File: config.mk
export PLATFORM = ihp-sg13g2
export DESIGN_NAME = bram_port_arbiter
export DESIGN_NICKNAME = d
export VERILOG_FILES = /design/src/rtl/bram_arb_pkg.sv /design/src/rtl/bram_resp_slot.sv /design/src/rtl/bram_port_arbiter.sv
export SDC_FILE = /design/constraint.sdc
export NUM_CORES = 1
export LEC_CHECK = 0
export BUFFER_PORTS_ARGS = -buffer_cell sg13g2_buf_2
export CORE_MARGIN = 20
export CORE_UTILIZATION = 43
export DETAILED_ROUTE_END_ITERATION = 6
export HOLD_SLACK_MARGIN = 0.05
export PLACE_DENSITY = 0.93
export SYNTH_ARGS = -nofsm -noshare
export SYNTH_HDL_FRONTEND = slang
export SYNTH_HIERARCHICAL = 1
export SYNTH_SLANG_ARGS = --single-unit
File: constraint.sdc
create_clock -name clk -period 1.7 [get_ports clk]
set_clock_uncertainty 0.15 [all_clocks]
set_input_delay 0.34 -clock clk [delete_from_list [all_inputs] [get_ports clk]]
set_output_delay 0.34 -clock clk [all_outputs]
set_load 0.01 [all_outputs]
File: src/rtl/bram_arb_pkg.sv
// Shared constants for the two-client block-RAM port arbiter: request field
// offsets, client identifiers and the width of the optional grant counters.
package bram_arb_pkg;

    localparam int WR_BIT        = 0;
    localparam int DATA_LSB      = 1;
    localparam int DEFAULT_WIDTH = 8;
    localparam int ADDR_LSB      = DEFAULT_WIDTH + 1;
    localparam int STATS_W       = 16;

    localparam logic CLIENT0 = 1'b0;
    localparam logic CLIENT1 = 1'b1;

    // Address field offset for a non-default data width.
    function automatic int addr_lsb(input int width);
        return width + 1;
    endfunction

endpackage

File: src/rtl/bram_resp_slot.sv
// One-entry response buffer for a single arbiter client. A new capture always
// wins over a drain in the same cycle.
module bram_resp_slot #(
    parameter int Width = 8
) (
    input  logic             clk,
    input  logic             resetn,
    input  logic             capture,
    input  logic [Width-1:0] capture_data,
    input  logic             resp_bp,
    output logic [Width-1:0] resp,
    output logic             resp_valid,
    output logic             slot_free
);

    logic [Width-1:0] data_reg;
    logic             valid_reg;

    always_ff @(posedge clk or negedge resetn) begin
        if (!resetn) begin
            data_reg  <= '0;
            valid_reg <= 1'b0;
        end else if (capture) begin
            data_reg  <= capture_data;
            valid_reg <= 1'b1;
        end else if (valid_reg && !resp_bp) begin
            valid_reg <= 1'b0;
        end
    end

    // Free when empty or being consumed this cycle, so back-to-back responses flow.
    assign slot_free  = ~valid_reg | ~resp_bp;
    assign resp       = data_reg;
    assign resp_valid = valid_reg;

endmodule

File: src/rtl/bram_port_arbiter.sv
// Two-client round-robin arbiter in front of a single block-RAM port, with a
// per-client response slot. Define BRAM_PORT_ARBITER_STATS_EN for grant counters.
module bram_port_arbiter
    import bram_arb_pkg::*;
#(
    parameter int Width     = 8,
    parameter int AddrWidth = 8,
    parameter int ReqWidth  = Width + AddrWidth + 1
) (
    input  logic                clk,
    input  logic                resetn,
    input  logic [ReqWidth-1:0] c0_req,
    input  logic                c0_req_valid,
    output logic                c0_req_bp,
    output logic [Width-1:0]    c0_resp,
    output logic                c0_resp_valid,
    input  logic                c0_resp_bp,
    input  logic [ReqWidth-1:0] c1_req,
    input  logic                c1_req_valid,
    output logic                c1_req_bp,
    output logic [Width-1:0]    c1_resp,
    output logic                c1_resp_valid,
    input  logic                c1_resp_bp,
    output logic [ReqWidth-1:0] mem_req,
    output logic                mem_req_valid,
    input  logic                mem_req_bp,
    input  logic [Width-1:0]    mem_resp,
    input  logic                mem_resp_valid,
    output logic                mem_resp_bp
`ifdef BRAM_PORT_ARBITER_STATS_EN
    ,
    output logic [STATS_W-1:0]  c0_grant_count,
    output logic [STATS_W-1:0]  c1_grant_count
`endif
);

    logic [1:0]       req_valid;
    logic [1:0]       resp_bp;
    logic [1:0]       slot_free;
    logic [1:0]       resp_valid;
    logic [1:0]       elig;
    logic [1:0]       capture;
    logic [Width-1:0] resp_data [2];

    logic prio_reg;
    logic locked_reg;
    logic lock_id_reg;
    logic grant_any;
    logic grant_id;
    logic xfer;
    logic resp_valid_unused;

    assign req_valid = {c1_req_valid, c0_req_valid};
    assign resp_bp   = {c1_resp_bp, c0_resp_bp};
    assign elig      = req_valid & slot_free;

    // Responses arrive in the same cycle as the request, so mem_resp_valid adds nothing.
    assign resp_valid_unused = mem_resp_valid;

    always_comb begin
        grant_any = 1'b1;
        grant_id  = prio_reg;
        if (locked_reg) begin
            grant_id = lock_id_reg;
        end else if (elig == 2'b11) begin
            grant_id = prio_reg;
        end else if (elig[CLIENT0]) begin
            grant_id = CLIENT0;
        end else if (elig[CLIENT1]) begin
            grant_id = CLIENT1;
        end else begin
            grant_any = 1'b0;
        end
    end

    // Gating with resetn keeps the request side quiet while reset is held.
    assign mem_req_valid = resetn & grant_any & req_valid[grant_id];
    assign mem_req       = (grant_id == CLIENT1) ? c1_req : c0_req;
    assign mem_resp_bp   = ~slot_free[grant_id];
    assign xfer          = mem_req_valid & ~mem_req_bp;
    assign capture       = {xfer & (grant_id == CLIENT1), xfer & (grant_id == CLIENT0)};
    assign c0_req_bp     = ~capture[CLIENT0];
    assign c1_req_bp     = ~capture[CLIENT1];

    always_ff @(posedge clk or negedge resetn) begin
        if (!resetn) begin
            prio_reg    <= CLIENT0;
            locked_reg  <= 1'b0;
            lock_id_reg <= CLIENT0;
        end else if (xfer) begin
            prio_reg   <= ~grant_id;
            locked_reg <= 1'b0;
        end else if (mem_req_valid && !locked_reg) begin
            // Stalled by memory: freeze the grant until the request goes through.
            locked_reg  <= 1'b1;
            lock_id_reg <= grant_id;
        end
    end

    genvar gi;
    generate
        for (gi = 0; gi < 2; gi++) begin : g_slot
            bram_resp_slot #(
                .Width(Width)
            ) u_slot (
                .clk          (clk),
                .resetn       (resetn),
                .capture      (capture[gi]),
                .capture_data (mem_resp),
                .resp_bp      (resp_bp[gi]),
                .resp         (resp_data[gi]),
                .resp_valid   (resp_valid[gi]),
                .slot_free    (slot_free[gi])
            );
        end
    endgenerate

    assign c0_resp       = resp_data[CLIENT0];
    assign c1_resp       = resp_data[CLIENT1];
    assign c0_resp_valid = resp_valid[CLIENT0];
    assign c1_resp_valid = resp_valid[CLIENT1];

`ifdef BRAM_PORT_ARBITER_STATS_EN
    logic [STATS_W-1:0] grant_count_reg [2];

    generate
        for (gi = 0; gi < 2; gi++) begin : g_stats
            always_ff @(posedge clk or negedge resetn) begin
                if (!resetn) begin
                    grant_count_reg[gi] <= '0;
                end else if (capture[gi] && (grant_count_reg[gi] != '1)) begin
                    grant_count_reg[gi] <= grant_count_reg[gi] + 1'b1;
                end
            end
        end
    endgenerate

    assign c0_grant_count = grant_count_reg[CLIENT0];
    assign c1_grant_count = grant_count_reg[CLIENT1];
`endif

endmodule

# Word-level counts from Yosys, hierarchy flattened
# Cells that the tools add are included.
dict set report totals {
  in_bits 50
  out_inout_bits 39
  regBits 21
}
dict set report classes {
  n_mux 19
  eq_ne 1
  n_bitwise 18
  reduce_logical 10
  order_cmp 1
}
# operator n
set ops {}
lappend ops {{1-bit 2-to-1 mux} 18}
lappend ops {{17-bit 2-to-1 mux} 1}
lappend ops {{1-bit inverter} 10}
lappend ops {{2-bit nonzero test} 3}
lappend ops {{1-bit AND} 5}
lappend ops {{1-bit logical AND} 3}
lappend ops {{1-bit zero test} 3}
lappend ops {{2-bit AND} 1}
lappend ops {{2-bit equality test, second input constant} 1}
lappend ops {{1-bit by 2-bit less-than comparator with 1-bit output, second input constant} 1}
lappend ops {{1-bit OR} 2}
lappend ops {{2-bit AND reduction} 1}

# Logic depth before layout (Yosys ltp)
# Gate-level depths: netlist of run 1.
dict set report depth {
  word_depth 13
  depth_mapped 10
}

# By module
# Netlist of run 1, hierarchy kept.
# module area_each_um2 n_inst seq_area_each_um2 cells_each
set by_module_without_submodules {}
lappend by_module_without_submodules {bram_resp_slot 651.4 2 440.9 20}
lappend by_module_without_submodules {bram_port_arbiter 787.4 1 147.0 54}

# Least setup slack after synthesis of run 1
# No wires, ideal clock.
dict set report synth_path {
  path_type {input port to flip-flop}
  start {in c0_resp_bp}
  end {reg g_slot[1].u_slot.data_reg[0]}
  setup_ps 122
  slack_ps 154
  stages 10
  path_buffers 3
  t_arrival_ps 1275
  path_cell_list {nand2_1 > nand2_2 > a22oi_1 > o21ai_1 > buf_2 > buf_4 > nand2b_1 > inv_1 > buf_16 > mux2_1}
}
dict set report synth_between {
  elab_chain_cells 11
  elab_cells_between_ends 16
  cone_classes {eq/ne (1); mux (8); bitwise (7)}
}
# item line_no
set synth_rtl {}
lappend synth_rtl {{from (decl)} bram_port_arbiter.sv:17} ;# input logic c0_resp_bp,
lappend synth_rtl {{1-bit inverter (*)} bram_resp_slot.sv:32} ;# assign slot_free = ~valid_reg | ~resp_bp;
lappend synth_rtl {{1-bit OR (*)} bram_resp_slot.sv:32}
lappend synth_rtl {{2-bit AND (*)} bram_port_arbiter.sv:55} ;# assign elig = req_valid & slot_free;
lappend synth_rtl {{2-bit equality test or 1-bit 2-to-1 mux (tied branches)} {bram_port_arbiter.sv:65, bram_port_arbiter.sv:67}}
lappend synth_rtl {{1-bit 2-to-1 mux} bram_port_arbiter.sv:65} ;# end else if (elig == 2'b11) begin
lappend synth_rtl {{1-bit 2-to-1 mux} bram_port_arbiter.sv:63} ;# if (locked_reg) begin
lappend synth_rtl {{1-bit 2-to-1 mux (not written as such) (2 in a row)} bram_port_arbiter.sv:77} ;# assign mem_req_valid = resetn & grant_any & req_valid[grant_id];
lappend synth_rtl {{1-bit AND} bram_port_arbiter.sv:77}
lappend synth_rtl {{1-bit AND} bram_port_arbiter.sv:80} ;# assign xfer = mem_req_valid & ~mem_req_bp;
lappend synth_rtl {{1-bit AND (*)} bram_port_arbiter.sv:81} ;# assign capture = {xfer & (grant_id == CLIENT1), xfer & (grant_id == CLIENT0)};
lappend synth_rtl {{named net capture[1]} bram_port_arbiter.sv:42} ;# logic [1:0] capture;
lappend synth_rtl {{to (signal assigned)} bram_resp_slot.sv:24} ;# data_reg <= capture_data;
lappend synth_rtl {{to (decl)} bram_resp_slot.sv:16} ;# logic [Width-1:0] data_reg;
# The timed path passes the listed nets; every way through them passes the cells marked *. The select of a mux whose other input is x is not followed.
# A chain may end at the register's enable or synchronous reset.

# Worst setup path after layout of run 1
dict set report layout_path {
  start {reg g_slot[0].u_slot.valid_reg}
  end {out mem_req[16]}
}
dict set report layout_between {
  elab_chain_cells 7
  elab_cells_between_ends 8
  cone_classes {eq/ne (1); mux (4); bitwise (3)}
}
# item line_no
set layout_rtl {}
lappend layout_rtl {{from (decl)} bram_resp_slot.sv:17} ;# logic valid_reg;
lappend layout_rtl {{from (signal assigned)} bram_resp_slot.sv:22} ;# valid_reg <= 1'b0;
lappend layout_rtl {{from (signal assigned)} bram_resp_slot.sv:25} ;# valid_reg <= 1'b1;
lappend layout_rtl {{from (signal assigned)} bram_resp_slot.sv:27} ;# valid_reg <= 1'b0;
lappend layout_rtl {{1-bit inverter (*)} bram_resp_slot.sv:32}
lappend layout_rtl {{1-bit OR (*)} bram_resp_slot.sv:32}
lappend layout_rtl {{named net slot_free[0]} bram_port_arbiter.sv:39} ;# logic [1:0] slot_free;
lappend layout_rtl {{2-bit AND (*)} bram_port_arbiter.sv:55}
lappend layout_rtl {{2-bit equality test or 1-bit 2-to-1 mux (tied branches)} {bram_port_arbiter.sv:65, bram_port_arbiter.sv:67}}
lappend layout_rtl {{1-bit 2-to-1 mux (*)} bram_port_arbiter.sv:65}
lappend layout_rtl {{1-bit 2-to-1 mux (*)} bram_port_arbiter.sv:63}
lappend layout_rtl {{17-bit 2-to-1 mux (*)} bram_port_arbiter.sv:78} ;# assign mem_req = (grant_id == CLIENT1) ? c1_req : c0_req;
lappend layout_rtl {{to (decl)} bram_port_arbiter.sv:24} ;# output logic [ReqWidth-1:0] mem_req,
# The timed path passes the listed nets; every way through them passes the cells marked *.

==> qor.csv, run 1 <==
stage,metric,value,unit
run_status,status,"finished, violations left",
run_status,violated checks,negative setup slack,
worst_setup_path,"Data arrival, critical path",1.23,ns
finish,area added between synthesis and finish,47.2,%
place,IO Port Bufs,87,
detailed_routing,Routed wire per std cell,31.6,µm
clocking,clk buf depth,2,
run,max-cap violations,0,
clocking,worst skew pair latency,0.20,ns
clocking,CTS Root Cell,buf_2,
worst_setup_path,Critical Path Fanout Max,8,
timing,minimum clock period,1.72,ns
timing,Max-slew headroom,0.911,
worst_hold_path,HP Class,reg2reg,
synthesis,"FF+latch count, synth",21,
grt,first-pass GRT wire length,8700,µm
detailed_routing,DRC,0,
timing,final setup fails,16,
clocking,H-Tree Depth,2,
floorplan,Tap Cells,0,
floorplan,Die Width,110,µm
grt,vias in the first global route,1066,
detailed_routing,drt pass-1 iters,4,
clocking,clock sink total,21,
synthesis,Syn. warnings,5,
timing,Final Hold Fails,0,
grt,largest net degree at the start of global routing,9,
floorplan,initial core utilization,0.471,
clocking,CTS Buf Count,5,
finish,max reg flops,16,
finish,nets@finish,249,
worst_setup_path,critical path launch point type,flop,
timing,final worst setup slack,-0.0173,ns
timing,max-fanout violation count,0,
finish,"commonest non-fill, non-tap cell in the layout",buf_2,
worst_setup_path,worst-path cell with the longest stage delay,dfrbpq_2,
synthesis,synthesized cell area,0.00209,mm²
floorplan,Core ar.,0.00444,mm²
clocking,CTS tree,done,
grt,Tot GR Track Use,0.0686,
detailed_routing,routed via count,1112,
finish,"commonest cells after routing, fill and taps aside","92 x buf_2, 34 x mux2_1, 19 x dfrbpq_1",
finish,number of inserted diodes,0,
synthesis,post-synth cell types,22,
place,routability congestion estimate,0.510,
place,DP HPWL,5360,µm
timing,Slew Limit Fails,0,
synthesis,"Seq/Total Area, Yosys",0.492,
worst_setup_path,Worst path max stage delay,0.21,ns
timing,RSZ-0062 raised after global routing,yes,
detailed_routing,vias per cell,5.56,
worst_setup_path,critical path type,reg2out,
floorplan,die area,0.0120,mm²
pwr,overall power,2.20,mW
clocking,Hold Buf Count CTS,0,
worst_setup_path,CP required,1.21,ns
detailed_routing,Total Routed Length,6330,µm
finish,number of fill cells in the layout,200,
floorplan,Ports,89,
finish,Non-Filler Instances,200,
pwr,Peak VDD IR,3830,µV
worst_setup_path,"Critical Path, Cell by Cell","nand2_2, nand2_2, a22oi_1, o21ai_1, buf_8, buf_16, mux2_1, buf_2",
finish,share of layout cells above drive strength 1,0.535,
detailed_routing,number of DRC markers in iteration 0,70,
worst_setup_path,endpoint class of the critical path,primary output,
pwr,leak pwr,113,nW
timing,final worst path period share,1.01,
detailed_routing,Antenna Violating Nets Remaining,0,
synthesis,Syn Area/Cell,22.2,µm²
clocking,"Reg clk slew, reported paths",0.07,ns
synthesis,Post-Syn Instances,94,
grt,initial antenna violation count,0,
synthesis,syn_nets,144,
pwr,pwr dens,714,mW/mm²
floorplan,die height,110,µm
timing,FMAX,582,MHz
floorplan,row count,17,
grt,total gr overflow,0,
place,placed cells,187,
worst_setup_path,crit-path most repeated cell,nand2_2,
timing,slew of the pin with the lowest slew margin,0.223,ns
[timing repair]
item                       CTS  global route
resized for setup            2             7
setup buffers                2             3
cloned                       0             0
pin swaps                    1             2
setup endpoints to repair   17            20
[synth_stat cells]
cell      instances  share of area
nor3_1            1         0.0043
and3_1            1         0.0061
and2_1            4          0.017
mux2_1           34           0.30
nand2_1           5          0.017
nor2b_1           1         0.0043
nor2_1            1         0.0035
buf_16            2          0.043
nand2b_1          1         0.0043
a21oi_1           4          0.017
o21ai_1           3          0.013
dfrbpq_1         21           0.49
mux2_2            1         0.0095
nand2_2           1         0.0052
a21o_1            2          0.012
a22oi_1           1         0.0052
a221oi_1          1         0.0069
buf_4             2          0.014
inv_1             4          0.010
nor2_2            1         0.0052
nand3_1           2         0.0087
buf_2             1         0.0043
[critical path, delay by kind of cell, from the launching register on]
kind / cells / cell delay, ns
AO/OA/AOI/OAI: 2 / 0.25
buffers and inverters: 3 / 0.32
multiplexers: 1 / 0.16
flip-flops: 1 / 0.21
AND/OR/NAND/NOR: 2 / 0.09
[worst paths after layout]
kind | cells past startpoint | slack (ns) | to | startpoint
max | 8 | -0.02 | mem_req[16] | g_slot[0].u_slot/resp_valid
min | 1 | 0.17 | g_slot[1].u_slot/resp[7] | g_slot[1].u_slot/resp[7]
max reg2reg | 9 | 0.23 | g_slot[0].u_slot/resp[6] | g_slot[1].u_slot/resp_valid
min reg2reg | 1 | 0.17 | g_slot[1].u_slot/resp[7] | g_slot[1].u_slot/resp[7]
max in group asynchronous | 3 | 0.60 | g_slot[0].u_slot/resp[7] | resetn
min in group asynchronous | 1 | 0.24 | g_slot[1].u_slot/resp_valid | resetn
[stage by stage]
stage                      util  hold WS [ns]  area (µm²)  setup TNS [ns]  setup WS (ns)
after floorplan               -         0.127        2090               0          0.154
after global placement    0.656         0.145        2910               0         0.0149
after detailed placement  0.656         0.146        2910         -0.0586        -0.0196
after CTS                 0.674         0.162        3000               0        0.00556
after global routing      0.693         0.168        3080           -1.42        -0.0865
final                     0.693         0.175        3080          -0.167        -0.0173
[layout make-up]
type | instances | area [µm²] | share of cell area
sequential | 21 | 1030 | 0.335
inverter | 4 | 23.6 | 0.00767
timing repair buffer | 103 | 1040 | 0.338
clock inverter | 3 | 16.3 | 0.00531
multi-input combinational | 64 | 918 | 0.298
clock buffer | 5 | 45.4 | 0.0147
[kinds of logic after synthesis]
group,count (synthesis),synth area share
DFF,21,0.492
and+or+nand+nor,18,0.0764
buffers and inverters,9,0.0720
muxes,35,0.305
AOI/OAI and AO/OA,11,0.0547
[where the power goes]
part / switching [mW] / internal (mW) / total [mW]
clock network: 0.110 / 0.0641 / 0.174
logic: 0.394 / 0.598 / 0.992
registers: 0.0788 / 0.951 / 1.03
[per-layer routing]
layer	global-route usage	vias to the layer above	routed length (µm)
Metal3	0.0662	28	1770
Metal2	0.231	526	4420
Metal5	0	-	0
Metal1	-	558	-
Metal4	0	0	138
Note: power is estimated with default switching activity, not from simulation.
==> run 2, diff against run 1 <==
- CORE_UTILIZATION: 43 -> 35
- PLACE_DENSITY: 0.93 -> 0.8
==> run 2 against run 1 <==
  * Hold slack got worse by 0.016 ns
  * Combinational power is 8.6% lower
  * Cell area fell by 0.53%
  * Flip-flop and latch count unchanged
  * Maximum frequency grew 4.4%
  * Global-route usage fell by 1.1 points
  * Highest routed layer is now Metal5
  * Worst setup slack better by 0.072 ns
  * The run now ends clean
  * Total power fell by 1.6%
  * Critical path type is now in2out
  * Sequential share of layout area rose by 0.12 points
  * Via count decreased by 7.5%
  * Final cell count unchanged
  * Register-to-register slack better by 0.02 ns
==> qor.csv, run 2 (same netlist as run 1, synthesis figures left out) <==
stage,metric,value,unit
run_status,status,"finished, final reports clean",
timing,slew of the pin with the lowest slew margin,0.213,ns
timing,FMAX,608,MHz
detailed_routing,Antenna Violating Nets Remaining,0,
timing,final worst setup slack,0.0551,ns
place,IO Port Bufs,87,
detailed_routing,Metal3 WL,1720,µm
worst_setup_path,Critical Path Fanout Max,8,
finish,number of inserted diodes,0,
floorplan,Tap Cells,0,
worst_setup_path,"Data arrival, critical path",1.15,ns
floorplan,Die Width,117,µm
pwr,overall power,2.16,mW
timing,hold slack,0.159,ns
clocking,CTS Buf Count,5,
detailed_routing,DRC,0,
finish,"commonest non-fill, non-tap cell in the layout",buf_2,
clocking,"Reg clk slew, reported paths",0.04,ns
finish,area added between synthesis and finish,46.4,%
worst_setup_path,CP required,1.21,ns
worst_hold_path,WHS Path Cells,2,
worst_hold_path,hold-critical path endpoint,lock_id_reg,
grt,largest net degree at the start of global routing,9,
timing,setup_tns,0,ns
timing,final setup fails,0,
clocking,clock sink total,21,
floorplan,die height,117,µm
worst_setup_path,FF-to-FF Start,g_slot[1].u_slot/resp_valid,
worst_setup_path,endpoint class of the critical path,primary output,
run,max-cap violations,0,
finish,max reg flops,16,
worst_setup_path,flop-to-flop setup slack,0.25,ns
detailed_routing,vias per cell,5.15,
clocking,Hold Buf Count CTS,0,
worst_setup_path,critical path type,in2out,
timing,Final Hold Fails,0,
detailed_routing,WL Metal4,43,µm
grt,vias in the first global route,1110,
worst_setup_path,r2r worst-path depth,9,
clocking,H-Tree Depth,2,
detailed_routing,Total Routed Length,5880,µm
worst_setup_path,worst r2r dst,g_slot[0].u_slot/resp[0],
detailed_routing,number of DRC markers in iteration 0,52,
finish,Final Instance Area,0.00306,mm²
worst_hold_path,Worst Hold Launch,lock_id_reg,
floorplan,initial core utilization,0.379,
clocking,worst skew pair latency,0.19,ns
place,placed cell areas,0.00291,mm²
timing,RSZ-0062 raised after global routing,yes,
grt,first-pass GRT wire length,8360,µm
detailed_routing,routed via count,1029,
pwr,pwr dens,706,mW/mm²
timing,final worst path period share,0.968,
place,DP HPWL,5080,µm
floorplan,Ports,89,
finish,number of fill cells in the layout,329,
place,routability congestion estimate,0.500,
grt,initial antenna violation count,0,
worst_hold_path,HP Class,reg2reg,
finish,nets@finish,249,
detailed_routing,drt pass-1 iters,4,
place,pre-CTS setup slack,-0.000310,ns
clocking,clk buf depth,2,
grt,total gr overflow,0,
detailed_routing,Routed wire per std cell,29.4,µm
timing,minimum clock period,1.64,ns
worst_setup_path,critical path launch point type,input pin,
finish,"commonest cells after routing, fill and taps aside","88 x buf_2, 34 x mux2_1, 20 x dfrbpq_1",
detailed_routing,WL Metal2,4110,µm
pwr,Peak VDD IR,5310,µV
finish,share of layout cells above drive strength 1,0.520,
clocking,CTS tree,done,
floorplan,row count,19,
timing,Max-slew headroom,0.915,
timing,max-fanout violation count,0,
floorplan,die area,0.0138,mm²
timing,Slew Limit Fails,0,
grt,Tot GR Track Use,0.0576,
clocking,CTS Root Cell,buf_4,
floorplan,Core ar.,0.00552,mm²
pwr,leak pwr,171,nW
[run 2: repair_timing]
item,4_1_cts,5_1_grt
gates resized for setup,1,5
endpoints found under the setup margin,5,21
setup buffers,0,4
pin swaps,0,6
[run 2: worst max-delay path: stages]
cell and delay, ns:
buf_2 0.06, nand2_2 0.05, nand2_2 0.04, o21ai_1 0.06, o21ai_1 0.10, buf_2 0.14
buf_8 0.10, mux2_1 0.17, buf_2 0.09
[run 2: how the worst max path moves through the flow]
| stage | endpoint | cells after the start | slack (ns) | start |
|---|---|---|---|---|
| after floorplan | g_slot[1].u_slot/resp[0] | 10 | 0.15 | c0_resp_bp |
| after global placement | mem_req[14] | 9 | 0.01 | c0_resp_bp |
| after detailed placement | mem_req[10] | 9 | -0.0003 | c0_resp_bp |
| after CTS | mem_req[10] | 8 | 0.001 | g_slot[0].u_slot/resp_valid |
| after global routing | mem_req_valid | 7 | -0.02 | g_slot[0].u_slot/resp_valid |
| final | mem_req[0] | 9 | 0.06 | c0_resp_bp |
[run 2: report_power, final]
part | switching, mW | internal (mW)
clock | 0.112 | 0.114
sequential | 0.0730 | 0.954
combinational | 0.362 | 0.545
total | 0.547 | 1.61
[run 2: metal layers]
metal   vias to the layer above  global-route usage  part of all wire
Metal1                      561                   -                 -
Metal3                       14              0.0644              0.29
Metal2                      452               0.182              0.70
Metal4                        2                   0            0.0073
Metal5                        -                   0           0.00017
[run 2: final cells by class]
cell class,instances,area [µm²],area share
clock buffer,5,72.6,0.0237
clock inverter,3,16.3,0.00533
inverter,4,21.8,0.00711
multi-input combinational,64,914,0.299
sequential,21,1030,0.337
timing repair buffer,103,1010,0.328
[run 2: stage by stage]
step	utilization	instances
finish	0.555	200
global route	0.555	200
CTS	0.544	196
detailed placement	0.527	188
global placement	0.527	188
floorplan	-	94
==> run 3, diff against run 2 <==
- clock period: 1.7 -> 2 ns (I/O delays scaled with it)
==> run 3 against run 2 <==
  * Flip-flop and latch count is the same
  * Core utilization shrank 2.1 points
  * Highest routed layer is now Metal4
  * Worst setup slack gained 0.048 ns
  * Sequential power shrank 15%
  * Wire length shrank 4.4%
  * Die area is the same
==> qor.csv, run 3 (same netlist as run 1, synthesis figures left out) <==
stage,metric,value,unit
run_status,status,"finished, final reports clean",
clocking,worst skew pair latency,0.19,ns
finish,"commonest non-fill, non-tap cell in the layout",buf_2,
timing,slew of the pin with the lowest slew margin,0.230,ns
pwr,Net Switching,0.443,mW
pwr,Peak VDD IR,2610,µV
grt,Tot GR Track Use,0.0550,
floorplan,Tap Cells,0,
clocking,H-Tree Depth,2,
worst_setup_path,"Data arrival, critical path",1.35,ns
pwr,pwr dens,605,mW/mm²
worst_setup_path,Critical Path Fanout Max,7,
detailed_routing,number of DRC markers in iteration 0,41,
place,IO Port Bufs,87,
finish,"commonest cells after routing, fill and taps aside","92 x buf_2, 34 x mux2_1, 21 x dfrbpq_1",
floorplan,Ports,89,
detailed_routing,Metal3 WL,1680,µm
clocking,CTS tree,done,
worst_setup_path,critical path type,in2out,
worst_hold_path,HP Class,reg2reg,
clocking,"Reg clk slew, reported paths",0.04,ns
detailed_routing,WL Metal4,2,µm
worst_setup_path,critical path launch point type,input pin,
timing,setup_tns,0,ns
timing,final worst path period share,0.948,
timing,RSZ-0062 raised after global routing,no,
timing,max-fanout violation count,0,
detailed_routing,routed via count,980,
grt,vias in the first global route,1043,
grt,initial antenna violation count,0,
worst_setup_path,endpoint class of the critical path,primary output,
timing,minimum clock period,1.90,ns
clocking,clk buf depth,2,
floorplan,Core ar.,0.00552,mm²
timing,FMAX,527,MHz
finish,nets@finish,242,
floorplan,die height,117,µm
finish,max reg flops,16,
timing,Final Hold Fails,0,
detailed_routing,DRC,0,
pwr,Clk pwr share,0.104,
clocking,Post-CTS Setup Bufs,0,
finish,number of inserted diodes,0,
detailed_routing,vias per cell,5.08,
pwr,Seq pwr share,0.489,
place,routability congestion estimate,0.497,
timing,hold slack,0.157,ns
floorplan,die area,0.0138,mm²
floorplan,Die Width,117,µm
timing,Max-slew headroom,0.908,
grt,first-pass GRT wire length,8060,µm
clocking,CTS Buf Count,5,
timing,final setup fails,0,
run,max-cap violations,0,
grt,total gr overflow,0,
worst_setup_path,CP required,1.45,ns
floorplan,row count,19,
detailed_routing,Routed wire per std cell,29.1,µm
pwr,Pint,1.34,mW
timing,Slew Limit Fails,0,
finish,area added between synthesis and finish,41.0,%
grt,largest net degree at the start of global routing,9,
pwr,Comb power frac,0.407,
detailed_routing,WL Metal2,3930,µm
pwr,sw frac,0.248,
detailed_routing,Antenna Violating Nets Remaining,0,
place,DP HPWL,4930,µm
floorplan,initial core utilization,0.379,
clocking,clock sink total,21,
finish,share of layout cells above drive strength 1,0.528,
pwr,leak pwr,181,nW
detailed_routing,Total Routed Length,5620,µm
detailed_routing,drt pass-1 iters,3,
clocking,CTS Root Cell,buf_4,
-- run 3: changes by cell type in the layout (fill, tap and decap cells not counted), sizes merged --
cell | previous run | this run
buf | 108 | 101
-- run 3: cell type report --
type / count / area (µm²)
Clock inverter: 3 / 16.3
Inverter: 4 / 21.8
Multi-Input combinational cell: 64 / 911
Timing Repair Buffer: 96 / 896
Clock buffer: 5 / 72.6
Fill cell: 319 / 2570
Sequential cell: 21 / 1030
-- run 3: power groups by stage --
stage | clock, mW | combinational [mW] | sequential (mW)
2_1_floorplan | 0 | 0.372 | 0.902
3_3_place_gp | 0 | 0.720 | 0.878
3_5_place_dp | 0 | 0.732 | 0.879
4_1_cts | 0.193 | 0.732 | 0.875
5_1_grt | 0.208 | 0.780 | 0.886
6_report | 0.186 | 0.725 | 0.871
-- run 3: through the flow --
step	setup WS (ns)	power (mW)	instances	utilization	area (µm²)
detailed placement	0.0894	1.61	185	0.517	2850
global route	0.00424	1.87	193	0.534	2950
finish	0.104	1.78	193	0.534	2950
CTS	0.0809	1.80	193	0.534	2940
floorplan	0.371	1.27	94	-	2090
global placement	0.0913	1.60	185	0.517	2850
-- run 3: final timing paths --
path | from | end | slack [ns] | cells after the start
max in group asynchronous | resetn | g_slot[0].u_slot/resp[1] | 0.86 | 3
min in group asynchronous | resetn | g_slot[1].u_slot/resp[2] | 0.31 | 1
worst max-delay path | c0_resp_bp | mem_req[0] | 0.10 | 9
worst min register to register | lock_id_reg | lock_id_reg | 0.16 | 2
worst max register to register | g_slot[0].u_slot/resp_valid | g_slot[0].u_slot/resp[1] | 0.41 | 10
worst min-delay path | lock_id_reg | lock_id_reg | 0.16 | 2
-- run 3: worst max-delay path, cell delays in order --
cell and delay [ns]:
buf_2 0.06, nand2_1 0.10, nand2_2 0.05, o21ai_1 0.06
o21ai_1 0.18, buf_8 0.14, buf_2 0.10, mux2_1 0.17
buf_2 0.09
-- run 3: repair_timing --
action | 4_1_cts | 5_1_grt
endpoints found under the setup margin | 0 | 7
resized for setup | 0 | 2
endpoints found under the hold margin | 0 | 0
hold buffers | 0 | 0
-- run 3: metal layers --
| layer | GRT usage | share of wire |
|---|---|---|
| Metal5 | 0 | 0 |
| Metal3 | 0.0631 | 0.30 |
| Metal2 | 0.171 | 0.70 |
| Metal4 | 0 | 0.00036 |
